## src/rtl/glitch_sequencer.sv

```systemverilog
// glitch_sequencer: walks the glitch program held in the external ROM.
// Each 12-bit instruction is fetched, decoded and executed. Execution drives
// the UART byte handshake, timed idle delays and the crowbar glitch pin.
// The block runs one pass per start request and reports busy/done.
module glitch_sequencer #(
    parameter int PROG_LEN = 14
) (
    input  logic        clk,
    input  logic        rst,
    input  logic        start,
    input  logic        abort,
    output logic [7:0]  instr_pt,
    input  logic [11:0] instr,
    output logic [7:0]  delay_num,
    input  logic [31:0] delay_len,
    output logic [7:0]  tx_data,
    output logic        tx_valid,
    input  logic        tx_ready,
    input  logic        rx_valid,
    output logic        glitch_out,
    output logic        busy,
    output logic        done
);

    typedef enum logic [2:0] {
        IDLE,
        FETCH,
        DECODE,
        SEND,
        RXWAIT,
        DELAY,
        GLITCH,
        FINISH
    } state_t;

    localparam logic [1:0] OP_SEND   = 2'b00;
    localparam logic [1:0] OP_DELAY  = 2'b01;
    localparam logic [1:0] OP_GLITCH = 2'b10;

    // One past the last valid entry, widened so pc+1 cannot wrap before the compare.
    localparam logic [8:0] PROG_END = 9'(PROG_LEN);

    state_t      state;
    logic [7:0]  pc;
    logic [11:0] ir;
    logic [31:0] cnt;
    logic        adv;
    logic        at_end;

    // The ROM is addressed straight from the registered program counter.
    assign instr_pt = pc;
    assign at_end   = (({1'b0, pc} + 9'd1) == PROG_END);

    // Decide when the current instruction is complete and pc should step.
    always_comb begin
        adv = 1'b0;
        case (state)
            DECODE:        adv = ~ir[9];
            SEND:          adv = tx_valid & tx_ready & ~ir[0];
            RXWAIT:        adv = rx_valid;
            DELAY, GLITCH: adv = (cnt <= 32'd1);
            default:       adv = 1'b0;
        endcase
    end

    // Main sequencer: state, program counter and every registered output.
    always_ff @(posedge clk) begin
        if (rst) begin
            state      <= IDLE;
            pc         <= 8'd0;
            ir         <= 12'd0;
            cnt        <= 32'd0;
            delay_num  <= 8'd0;
            tx_data    <= 8'd0;
            tx_valid   <= 1'b0;
            glitch_out <= 1'b0;
            busy       <= 1'b0;
            done       <= 1'b0;
        end else if (abort) begin
            // Abort leaves pc and the data registers intact for inspection.
            state      <= IDLE;
            tx_valid   <= 1'b0;
            glitch_out <= 1'b0;
            busy       <= 1'b0;
            done       <= 1'b0;
        end else begin
            done <= 1'b0;
            case (state)
                IDLE: begin
                    if (start) begin
                        pc    <= 8'd0;
                        busy  <= 1'b1;
                        state <= FETCH;
                    end
                end
                FETCH: begin
                    ir        <= instr;
                    delay_num <= instr[8:1];
                    state     <= DECODE;
                end
                DECODE: begin
                    // A cleared enable bit is a NOP and is handled by adv below.
                    if (ir[9]) begin
                        case (ir[11:10])
                            OP_SEND: begin
                                tx_data  <= ir[8:1];
                                tx_valid <= 1'b1;
                                state    <= SEND;
                            end
                            OP_DELAY: begin
                                cnt   <= delay_len;
                                state <= DELAY;
                            end
                            OP_GLITCH: begin
                                // Raise the pin on entry so the high time equals the cycles spent in GLITCH.
                                cnt        <= delay_len;
                                glitch_out <= 1'b1;
                                state      <= GLITCH;
                            end
                            default: begin
                                done  <= 1'b1;
                                state <= FINISH;
                            end
                        endcase
                    end
                end
                SEND: begin
                    if (tx_valid && tx_ready) begin
                        tx_valid <= 1'b0;
                        if (ir[0]) begin
                            state <= RXWAIT;
                        end
                    end
                end
                RXWAIT: begin
                    // Completion on rx_valid is handled by adv below.
                end
                DELAY: begin
                    if (cnt > 32'd1) begin
                        cnt <= cnt - 32'd1;
                    end
                end
                GLITCH: begin
                    if (cnt > 32'd1) begin
                        cnt <= cnt - 32'd1;
                    end else begin
                        glitch_out <= 1'b0;
                    end
                end
                FINISH: begin
                    busy  <= 1'b0;
                    state <= IDLE;
                end
                default: begin
                    state <= IDLE;
                end
            endcase

            // Step to the next entry, or finish after the last one. pc is held at the last entry.
            if (adv) begin
                if (at_end) begin
                    done  <= 1'b1;
                    state <= FINISH;
                end else begin
                    pc    <= pc + 8'd1;
                    state <= FETCH;
                end
            end
        end
    end

endmodule

```

## config.mk

```make
export PLATFORM = ihp-sg13g2
export DESIGN_NAME = glitch_sequencer
export DESIGN_NICKNAME = d
export VERILOG_FILES = /design/src/rtl/glitch_sequencer.sv
export SDC_FILE = /design/constraint.sdc
export NUM_CORES = 1
export LEC_CHECK = 0
export ABC_CLOCK_PERIOD_IN_PS = 2000
export BUFFER_PORTS_ARGS = -buffer_cell sg13g2_buf_2
export CAP_MARGIN = 0
export CORE_MARGIN = 25
export CORE_UTILIZATION = 50
export CTS_CLUSTER_SIZE = 7
export DETAILED_ROUTE_END_ITERATION = 12
export PLACE_DENSITY_LB_ADDON = 0.05
export SLEW_MARGIN = 5
export SYNTH_ARGS = -nofsm -noshare
export SYNTH_HDL_FRONTEND = slang
export SYNTH_SLANG_ARGS = --single-unit
```

## constraint.sdc

```tcl
create_clock -name clk -period 2 [get_ports clk]
set_input_delay 0.4 -clock clk [delete_from_list [all_inputs] [get_ports clk]]
set_output_delay 0.4 -clock clk [all_outputs]
set_load 0.05 [all_outputs]
```

* After elaboration in Yosys (flattened, before gate mapping)
Cells that the tools add are included.
** Word-level totals
- Bits in registers :: 75
- Bits in latches :: 0
- Memory bits (writable) :: 0
- Bits in read-only memories :: 0
- Bits of input ports :: 50
- Memories kept :: 0
** Cells by class
- Add/sub/neg operators :: 3
- Multiply operators :: 0
- Div/mod/pow operators :: 0
- $lt $le $gt $ge :: 2
- Equality and inequality tests :: 22
- Shifts and indexed selects :: 0
- Multiplexer cells :: 32
- Bitwise operators :: 5
- Reduce and logical (&&, ||, !) cells :: 19
** Operators with widths (count)
- 32-bit two-way mux :: 3
- 32-bit case mux with 2 select lines :: 1
- 32-bit by 1-bit greater-than comparator with 1-bit output, second input constant :: 1
- 32-bit by 1-bit <= comparator with 1-bit output, second input constant :: 1
- 8-bit two-way mux :: 4
- 32-bit by 1-bit subtractor with 32-bit output, second input constant :: 1
- 3-bit two-way mux :: 6
- 3-bit case mux with 5 select lines :: 1
- 2-bit != test, second input constant :: 7
- 3-bit equality test, second input constant :: 4
- 1-bit two-way mux :: 12
- 3-bit != test, second input constant :: 4
- 4-bit AND reduction :: 3
- 5-bit AND reduction :: 2
- 8-bit by 1-bit adder with 9-bit output, second input constant :: 1
- 9-bit by 4-bit equality test with 1-bit output, second input constant :: 1
- 3-bit case mux with 3 select lines :: 1
- 8-bit by 1-bit adder with 8-bit output, second input constant :: 1
- 2-bit nonzero test :: 4
- 3-bit by 2-bit equality test with 1-bit output, second input constant :: 2
- 1-bit case mux with 2 select lines :: 3
- 6-bit nonzero test :: 1
- 2-bit OR reduction :: 3
- 1-bit case mux with 4 select lines :: 1
- other kinds (11) :: 15

* Longest topological paths before layout
Gate-level depths: netlist of run 1.
- Depth after elaboration :: 7
- Mapped depth :: 10
- Depth with buffers taken out :: 6

* Worst setup path after synthesis of run 1
Ideal clock, no wire load.
- Path type :: reg-to-reg
- From :: register cnt[19]
- To :: register cnt[0]
- Setup time :: 0.138 ns
- Arrival :: 1.359 ns
- Data required time :: 1.862 ns
- Path slack :: 0.503 ns
- Cell stages (with the launch flop) :: 8
- Path buffers :: 2
- Path through :: dfrbpq_1 -> or4_1 -> nor4_2 -> nand4_1 -> nor2b_1 -> buf_8 -> buf_16 -> a221oi_1
** On the way
- Word-level cells in the longest chain between the ends :: 3
** Ends and longest elaborated chain
- from (decl) :: RTL line 46 : logic [31:0] cnt;
- from (signal assigned) :: RTL line 111 : cnt <= delay_len;
- from (signal assigned) :: RTL line 116 : cnt <= delay_len;
- from (signal assigned) :: RTL line 140 : cnt <= cnt - 32'd1;
- 32-bit by 1-bit greater-than comparator with 1-bit output :: RTL line 139, 144
- 2-bit by 1-bit != test with 1-bit output (no source line)
- 5-bit AND reduction (no source line)
No other way between the ends.
A chain may end at the register's enable or synchronous reset.

* Worst setup path after layout of run 1
- From :: register cnt[19]
- To :: register pc[1], in the netlist instr_pt[1]
** On the way
- Word-level cells in the longest chain between the ends :: 3
** Ends and longest elaborated chain
- 32-bit by 1-bit <= comparator with 1-bit output :: RTL line 61 : DELAY, GLITCH: adv = (cnt <= 32'd1);
- 1-bit case mux with 4 select lines :: RTL line 57 : case (state)
- 8-bit two-way mux :: RTL line 160 : if (adv) begin
- to (signal assigned) :: RTL line 165 : pc <= pc + 8'd1;
- to (decl) :: RTL line 44 : logic [7:0] pc;
No other way between the ends.

==> results of run 1 <==
## worst max path at each step
stage,startpoint,endpoint,slack [ns]
after detailed placement,abort,cnt[15],0.30
after global placement,cnt[8],cnt[21],0.37
after CTS,cnt[19],instr_pt[1],0.34
final,cnt[19],instr_pt[1],0.33
after floorplan,cnt[19],cnt[0],0.50
after global routing,cnt[19],instr_pt[1],0.17
## tightest hold or removal path, stage by stage
cell and delay (ns):
buf_2 0.06, nand2_1 0.03, a21oi_1 0.05
## power groups by stage
stage	clock network, W	logic (W)	registers (W)
floorplan	0	0.000214	0.00187
global placement	0	0.000293	0.00187
detailed placement	0	0.000295	0.00187
CTS	0.00105	0.000297	0.00185
global route	0.00112	0.000335	0.00185
finish	0.00103	0.000300	0.00185
## per-stage QoR
| stage | hold WS [ns] | setup WS [ns] | instances | cell area [um^2] |
|---|---|---|---|---|
| final | 0.2398 | 0.3253 | 707 | 9152 |
| after global routing | 0.2189 | 0.1692 | 707 | 9152 |
| after CTS | 0.2234 | 0.3361 | 707 | 9152 |
| after detailed placement | 0.2940 | 0.3036 | 677 | 8689 |
| after global placement | 0.2877 | 0.3650 | 677 | 8689 |
| after floorplan | 0.2725 | 0.5031 | 605 | 8190 |
## cells by family (layout without fill, tap and decap cells)
kind of cell,count (synthesis),in the layout,synth area share (%)
simple gates,230,230,26.17
compound gates,154,154,19.38
buf+inv,73,175,8.636
flops,67,67,42.57
mux,11,11,2.588
xor+xnor,3,3,0.5647
other cells,1,67,0.09412
## metal layers
layer / vias up / GRT usage (%)
Metal1: 2169 / -
Metal2: 1785 / 18.62
Metal3: 115 / 11.28
Metal4: 3 / 0
Metal5: - / 0
## cell type report
class	count	area (um^2)
clock inverters	13	70.76
repair buffers	127	1067
tie cells	67	486.3
inverters	18	97.98
clock buffers	17	391.9
fillers	845	5770
multi-input cells	398	3756
flip-flops and latches	67	3282
## flip-flops by register name, indices dropped and copies added (netlist names)
signal and flops:
cnt 32, state 3, done 1, busy 1, instr_pt 8, tx_valid 1
delay_num 7, ir 5, tx_data 8, glitch_out 1
## layout by cell type (no fill, tap or decap), drive strengths merged
master,netlist,final
tiehi,1,67
dfrbpq,67,67
a22oi,15,15
a21o,12,12
o21ai,49,49
a221oi,4,4
nor3,17,17
nor2,36,36
nand4,10,10
nor4,15,15
xnor2,3,3
a21oi,74,74
or4,7,7
or2,7,7
and2,7,7
nand3b,2,2
mux2,11,11
nand2b,24,24
nor2b,4,4
nand2,83,83
buf,55,144
nand3,15,15
and4,2,2
and3,1,1
inv,18,31
==> results.md, run 1 <==
- Leak pwr: 397.9 nW
- R2R setup slack: 0.33 ns
- Area growth syn-to-layout: 18.68%
- Pin count of the biggest net entering global routing: 17
- Max-fanout violation count: 1
- Die Ht: 174.2 um
- Worst-Skew Late Latency: 0.33 ns
- Initial antenna violation count: 0
- Num CTS Buffers: 17
- TritonCTS Sinks: 67
- Die width: 174.2 um
- Metal2 wire length: 8.609 mm
- Setup TNS: 0 ns
- Reg-to-reg startpoint: cnt[19]
- Min cycle time layout: 1.675 ns
- Worst-margin pin slew: 0.4315 ns
- Post-CTS Resized: 0
- Most common cell in the netlist: nand2_1
- Largest cells by area after synthesis: dfrbpq_1 43%, a21oi_1 8.6%, nand2_1 7.7%
- Core Util, Final: 61.33%
- Fin. max-slew vios: 0
- Post-Syn Instances: 539
- Row count: 32
- Critical Path Sink Type: flop
- # setup viols final: 0
- RSZ-0062 raised after global routing: false
- First-pass GRT wire length: 26.16 mm
- Antenna cells: 0
- Crit path required time: 2.20 ns
- I/O pin count: 78
- CP peak stage delay: 0.28 ns
- Synth Cell Area: 7711 um^2
- CP arrival: 1.87 ns
- Psw: 0.0006028 W
- CP max-delay cell: nor4_2
- Worst hold start: instr[10]
- GRT Resource Usage Total: 7.275%
- Placer Congestion: 0.4922
- Root Driver: buf_4
- Crit Path Max Fanout: 8
- First-pass DRT Iterations: 4
- Hold Buf Count CTS: 0
- Crit-path cells: or4_1 -> nor4_2 -> nand4_1 -> buf_1 -> nand2_2 -> buf_1 -> nand3_1 -> a21oi_1
- Yosys reg bits: 67
- CORE AREA: 14920 um^2
- Clk buf depth: 2
- Detailed Place HPWL: 12.74 mm
- Register area share after synthesis: 42.57%
- WS Path Type: flop to flop
- Critical Path Source Type: flop
- Routed len/inst: 22.88 um
- Drt drc: 0
- Max-Cap Viols: 0
- Die ar.: 30340 um^2
- Vias post-DR: 4072
- Gr ovfl total: 0
- Port Buffers: 77
- Max-slew headroom: 82.79%
- Outcome: finished, violations left
- Min-Delay Path Class: input pin to flop
- Unique masters post-synth: 33
- Sequential power share: 58.1%
- Tap Cells: 0
- Hold Path Depth: 3
- Synthesized area per cell: 14.31 um^2
- Final net count: 746
- Pwr dens: 347.7 nW/um^2
- Fraction of layout instances using a drive strength above 1: 14.57%
- Period utilization: 83.74%
- Top cell type's share of synthesized area: 42.57%
- Final Power: 0.003182 W
- Number of global-route vias before repair: 4057
- WL Metal4: 516 um
- Max Fclk: 597.1 MHz
- Top sig layer: Metal5
- H-Tree Depth: 4
- Critical path buffers and inverters: 2
- WL final: 16.17 mm
- CTS tree: built
- Synth area leader: dfrbpq_1
- WHS Endpoint: ir[10]
- Ys Warns: 1
- Fin. Hold Viols: 0
- Post-route ant nets: 0
- Vias per cell: 5.760
- Top delay family on crit path: simple AND/OR/NAND/NOR gates
- Most used DFF post-synth: dfrbpq_1
- DRT iter0 DRCs: 211
- Clock Skew: 0.003820 ns
- Reg clk slew, reported paths: 0.03 ns
- Worst path depth: 8
- Worst r2r path cells: 8
- Post-CTS setup buffers: 0
- Capturing point of the worst reg2reg path: instr_pt[1]
- Initial cell density of the core: 51.68%
- Failing checks: fanout limit
- Part of the power in combinational logic: 9.4%
- Internal Power: 0.002579 W
- Clock power frac: 32.4%
- Cell mode on critical path: buf_1
- WL Metal3: 7.023 mm
- Post-synth top cells: 82 x nand2_1, 73 x a21oi_1, 67 x dfrbpq_1, 49 x o21ai_1, 44 x buf_1
- Maximum vdd drop: 5.796 mV
- Switch share: 18.95%
No activity file was read; power rests on OpenSTA's default activity.
==> inputs of run 2 (changes only) <==
Settings changed: ABC_CLOCK_PERIOD_IN_PS 2000 to 1400.
Clock period 2 ns to 1.4 ns, I/O delays scaled along.
==> results.md, run 2 (synthesis gave the netlist of run 1 again) <==
- Leak pwr: 359.8 nW
- Drt drc: 0
- CP max-delay cell: nor4_2
- Clock Skew: 0.01136 ns
- # fillers: 794
- Pwr dens: 463.8 nW/um^2
- First-pass GRT wire length: 26.92 mm
- Die width: 174.2 um
- Hold Path Depth: 3
- Antenna cells: 0
- Die ar.: 30340 um^2
- WL final: 17.65 mm
- WL Metal4: 745 um
- CP arrival: 1.62 ns
- Initial cell density of the core: 51.68%
- Hold Buf Count CTS: 0
- H-Tree Depth: 4
- Port Buffers: 77
- Worst setup slack after layout: -0.02029 ns
- Worst hold start: instr[8]
- First-pass DRT Iterations: 4
- Launch point of the critical path: cnt[11]
- Vias per cell: 5.755
- Register name with the most flops: cnt
- Placer Congestion: 0.4858
- Min cycle time layout: 1.420 ns
- Area growth syn-to-layout: 29.60%
- Gr ovfl total: 0
- Max-fanout violation count: 1
- # setup viols final: 11
- Period utilization: 101.4%
- Routed len/inst: 23.23 um
- RSZ-0062 raised after global routing: true
- Footprint of the multi-input gates: 3939 um^2
- Crit Path Max Fanout: 7
- Post-route ant nets: 0
- Row count: 32
- CORE AREA: 14920 um^2
- Die Ht: 174.2 um
- Detailed Place HPWL: 13.25 mm
- TritonCTS Sinks: 67
- WS Path Type: flop to flop
- Fin area: 9994 um^2
- Metal2 wire length: 9.513 mm
- WL Metal3: 7.392 mm
- Reg clk slew, reported paths: 0.04 ns
- Worst-margin pin slew: 0.2699 ns
- Placed cell area: 9036 um^2
- Critical Path Sink Type: flop
- Num CTS Buffers: 17
- Final net count: 799
- Min-Delay Path Class: input pin to flop
- Most frequent cells in the layout: 97 x buf_2, 73 x nand2_1, 67 x tiehi
- FF+latch area: 3293 um^2
- Maximum vdd drop: 17.68 mV
- Fin. Hold Viols: 0
- GRT Resource Usage Total: 7.552%
- Worst-Skew Late Latency: 0.34 ns
- Fin. max-slew vios: 0
- Clk buf depth: 2
- Commonest non-fill, non-tap cell in the layout: buf_2
- Max-Cap Viols: 0
- Crit path required time: 1.60 ns
- Tap Cells: 0
- Setup WS pre-CTS: -0.03128 ns
- Reg-to-reg startpoint: cnt[11]
- Initial antenna violation count: 0
- Flip-flop count of the largest register, all copies and words added: 32
- Root Driver: buf_4
- DRT iter0 DRCs: 369
- I/O pin count: 78
- Pin count of the biggest net entering global routing: 17
- Worst r2r path cells: 8
- Critical Path Source Type: flop
- CP peak stage delay: 0.21 ns
- Failing checks: fanout limit, setup timing
- Crit-path cells: nor4_2 -> buf_2 -> nand3_1 -> nor4_2 -> buf_4 -> nand3_1 -> a21o_1 -> a21oi_1
- Max Fclk: 704.1 MHz
- Number of global-route vias before repair: 4310
- Vias post-DR: 4374
- Outcome: finished, violations left
- CTS tree: built
- Max-slew headroom: 89.23%
- Fraction of layout instances using a drive strength above 1: 23.29%
-- run 2: changes by cell type in the layout (fill, tap and decap cells not counted), moves of 5 or more --
cell	previous run	this run
buf_1	47	66
nand2_2	1	10
nand2_1	82	73
dfrbpq_2	0	6
buf_2	80	97
dfrbpq_1	67	61
buf_8	16	28
buf_4	1	6
a21oi_1	73	57
a21oi_2	1	17
-- run 2: cell type report --
| cell class | instances | share of cell area (%) |
|---|---|---|
| timing repair buffer | 180 | 17.16 |
| clock inverter | 13 | 0.7081 |
| inverter | 18 | 0.9804 |
| tie | 67 | 4.866 |
| sequential | 67 | 32.95 |
| clock buffer | 17 | 3.922 |
| multi-input combinational | 398 | 39.42 |
-- run 2: critical path: cells and delay by family (launching register included) --
family / cells / cell delay (ns)
compound gates: 2 / 0.20
buf+inv: 2 / 0.29
flops: 1 / 0.19
simple gates: 4 / 0.61
-- run 2: timing repair --
item,CTS,global route
setup endpoints to repair,17,52
gates resized for setup,6,58
setup buffers,3,16
pin swaps,4,43
-- run 2: per-stage QoR --
step	cells	hold slack [ns]	utilization [%]	setup TNS [ns]	power, W
CTS	744	0.09932	64.01	0	0.004611
finish	760	0.1189	66.97	-0.1052	0.004635
global placement	711	0.2891	60.55	0	0.003132
floorplan	605	0.2736	-	-1.333	0.002975
detailed placement	711	0.2907	60.55	-0.1150	0.003136
global route	760	0.09002	66.97	-3.569	0.004804
-- run 2: layer usage --
metal   vias up  GRT usage (%)  share of wire [%]
Metal5        -              0             0.0057
Metal4        2         0.1305                4.2
Metal3      138          11.67                 42
Metal2     1952          19.25                 54
Metal1     2282              -                  -
-- run 2: worst paths after layout --
check,endpoint,slack (ns)
setup / recovery,cnt[20],-0.02
hold / removal,ir[8],0.12
setup reg to reg,cnt[20],-0.02
hold reg to reg,busy,0.30
-- run 2: report_power, final --
group	switching [W]	internal, W	total [W]
clock	0.000575	0.000888	0.00146
sequential	0.0000142	0.00263	0.00264
combinational	0.000293	0.000238	0.000531
total	0.000882	0.00375	0.00463
==> inputs of run 3 (changes only) <==
--- a/config.mk
+++ b/config.mk
@@ -13,4 +13,5 @@
 export CTS_CLUSTER_SIZE = 7
 export DETAILED_ROUTE_END_ITERATION = 12
+export GPL_TIMING_DRIVEN = 0
 export PLACE_DENSITY_LB_ADDON = 0.05
 export SLEW_MARGIN = 5
==> constraint.sdc (replaced) <==
create_clock -name clk -period 1.4 [get_ports clk]
set_input_delay 0.28 -clock clk [delete_from_list [all_inputs] [get_ports clk]]
set_output_delay 0.28 -clock clk [all_outputs]
set_load 0.01 [all_outputs]
==> results.md, run 3 (synthesis gave the netlist of run 1 again) <==
- Failing checks: fanout limit, setup timing
- Crit path required time: 1.61 ns
- Row count: 32
- Fin area: 10540 um^2
- Num CTS Buffers: 17
- Vias per cell: 5.835
- Max-Cap Viols: 0
- # fillers: 745
- Drt drc: 0
- Max-fanout violation count: 1
- Fin. Hold Viols: 0
- WL Metal3: 8.203 mm
- Setup WS pre-CTS: -0.8538 ns
- Worst-Skew Late Latency: 0.34 ns
- TritonCTS Sinks: 67
- Initial antenna violation count: 0
- Port Buffers: 76
- Register name with the most flops: cnt
- Commonest non-fill, non-tap cell in the layout: buf_2
- Area growth syn-to-layout: 36.68%
- Max Fclk: 671.2 MHz
- Clk buf depth: 2
- Worst setup slack after layout: -0.08977 ns
- Critical Path Sink Type: flop
- WL Metal4: 941 um
- Tap Cells: 0
- Period utilization: 106.4%
- First-pass DRT Iterations: 4
- Hold Buf Count CTS: 0
- WS Path Type: flop to flop
- Switch share: 19.30%
- Final net count: 817
- Die ar.: 30340 um^2
- Hold slack: 0.1185 ns
- Psw: 0.0009029 W
- Clock power frac: 32.1%
- Crit Path Max Fanout: 8
- CORE AREA: 14920 um^2
- Pwr dens: 443.9 nW/um^2
- Root Driver: buf_4
- GRT Resource Usage Total: 8.524%
- Die width: 174.2 um
- Fraction of layout instances using a drive strength above 1: 24.10%
- Antenna cells: 0
- Leak pwr: 340.4 nW
- Post-route ant nets: 0
- Part of the power in combinational logic: 11.4%
- Vias post-DR: 4551
- Fin. max-slew vios: 0
- Reg clk slew, reported paths: 0.03 ns
- Detailed Place HPWL: 14.33 mm
- Metal2 wire length: 10.31 mm
- Die Ht: 174.2 um
- Pin count of the biggest net entering global routing: 17
- Initial cell density of the core: 51.68%
- Critical Path Source Type: flop
- Internal Power: 0.003775 W
- Top delay family on crit path: simple AND/OR/NAND/NOR gates
- Critical path buffers and inverters: 4
- Crit-path cells: or4_1 -> nor4_2 -> nand4_1 -> buf_2 -> nor2b_2 -> buf_8 -> buf_8 -> buf_16 -> a21oi_2 -> nand2b_1
- Routed len/inst: 24.97 um
- Flip-flop count of the largest register, all copies and words added: 32
- Gr ovfl total: 0
- CP arrival: 1.70 ns
- First-pass GRT wire length: 29.84 mm
- CTS tree: built
- Clock Skew: 0.006652 ns
- Sequential power share: 56.5%
- Most frequent cells in the layout: 95 x buf_2, 80 x buf_1, 72 x nand2_1
- Placed cell area: 9155 um^2
- CP peak stage delay: 0.23 ns
- Placer Congestion: 0.5026
- DRT iter0 DRCs: 329
- Worst-margin pin slew: 0.2629 ns
- # setup viols final: 41
- Max-slew headroom: 89.52%
- Outcome: finished, violations left
- Cell mode on critical path: buf_8
- WL final: 19.48 mm
- I/O pin count: 78
- H-Tree Depth: 4
- Number of global-route vias before repair: 4433
- RSZ-0062 raised after global routing: true
- Min cycle time layout: 1.490 ns
- Min-Delay Path Class: input pin to flop
- Final Power: 0.004678 W
- CP max-delay cell: or4_1
- Maximum vdd drop: 9.686 mV
-- run 3: final cells by class --
cell class,instances,area (um^2),share of cell area (%)
inverter,18,110.7,1.050
clock buffer,19,406.4,3.856
clock inverter,13,70.76,0.6714
timing repair buffer,154,1747,16.58
buffer,44,482.6,4.579
sequential,67,3300,31.31
multi-input combinational,398,3935,37.34
tie,67,486.3,4.614
-- run 3: metrics by stage --
stage	TNS [ns]	cells	util, %
2_1_floorplan	-1.325	605	-
3_3_place_gp	-13.88	681	59.90
3_5_place_dp	-27.97	711	61.36
4_1_cts	-1.570	769	69.10
5_1_grt	-6.186	780	70.63
6_report	-2.002	780	70.63
-- run 3: repair_timing --
action	in CTS	in global routing
gates resized for setup	85	29
setup endpoints to repair	60	59
endpoints found under the hold margin	0	0
pin swaps	31	32
setup buffers	34	35
-- run 3: worst reg2reg max path, delay by kind of cell, from the launching register on --
family,cells,stage delay (ns)
AND/OR/NAND/NOR,5,0.73
flip-flops,1,0.21
buffers and inverters,4,0.38
AO/OA/AOI/OAI,1,0.06
-- run 3: final timing paths --
path | slack, ns | cells after the start | from | endpoint
setup reg to reg | -0.09 | 10 | cnt[4] | cnt[28]
hold / removal | 0.12 | 3 | instr[2] | delay_num[1]
setup / recovery | -0.09 | 10 | cnt[4] | cnt[28]
hold reg to reg | 0.30 | 2 | delay_num[0] | tx_data[0]
-- run 3: power by group through the flow --
stage,registers (W),clock network [W],logic (W)
floorplan,0.00266,0,0.000297
global placement,0.00266,0,0.000418
detailed placement,0.00267,0,0.000443
CTS,0.00264,0.00153,0.000491
global route,0.00264,0.00162,0.000585
finish,0.00264,0.00150,0.000535
-- run 3: per-layer routing --
metal   GRT usage (%)  part of all wire [%]  vias to the layer above
Metal4         0.2900                   4.8                        2
Metal1              -                     -                     2324
Metal2          21.85                    53                     2052
Metal3          12.97                    42                      173
Metal5              0                  0.10                        -
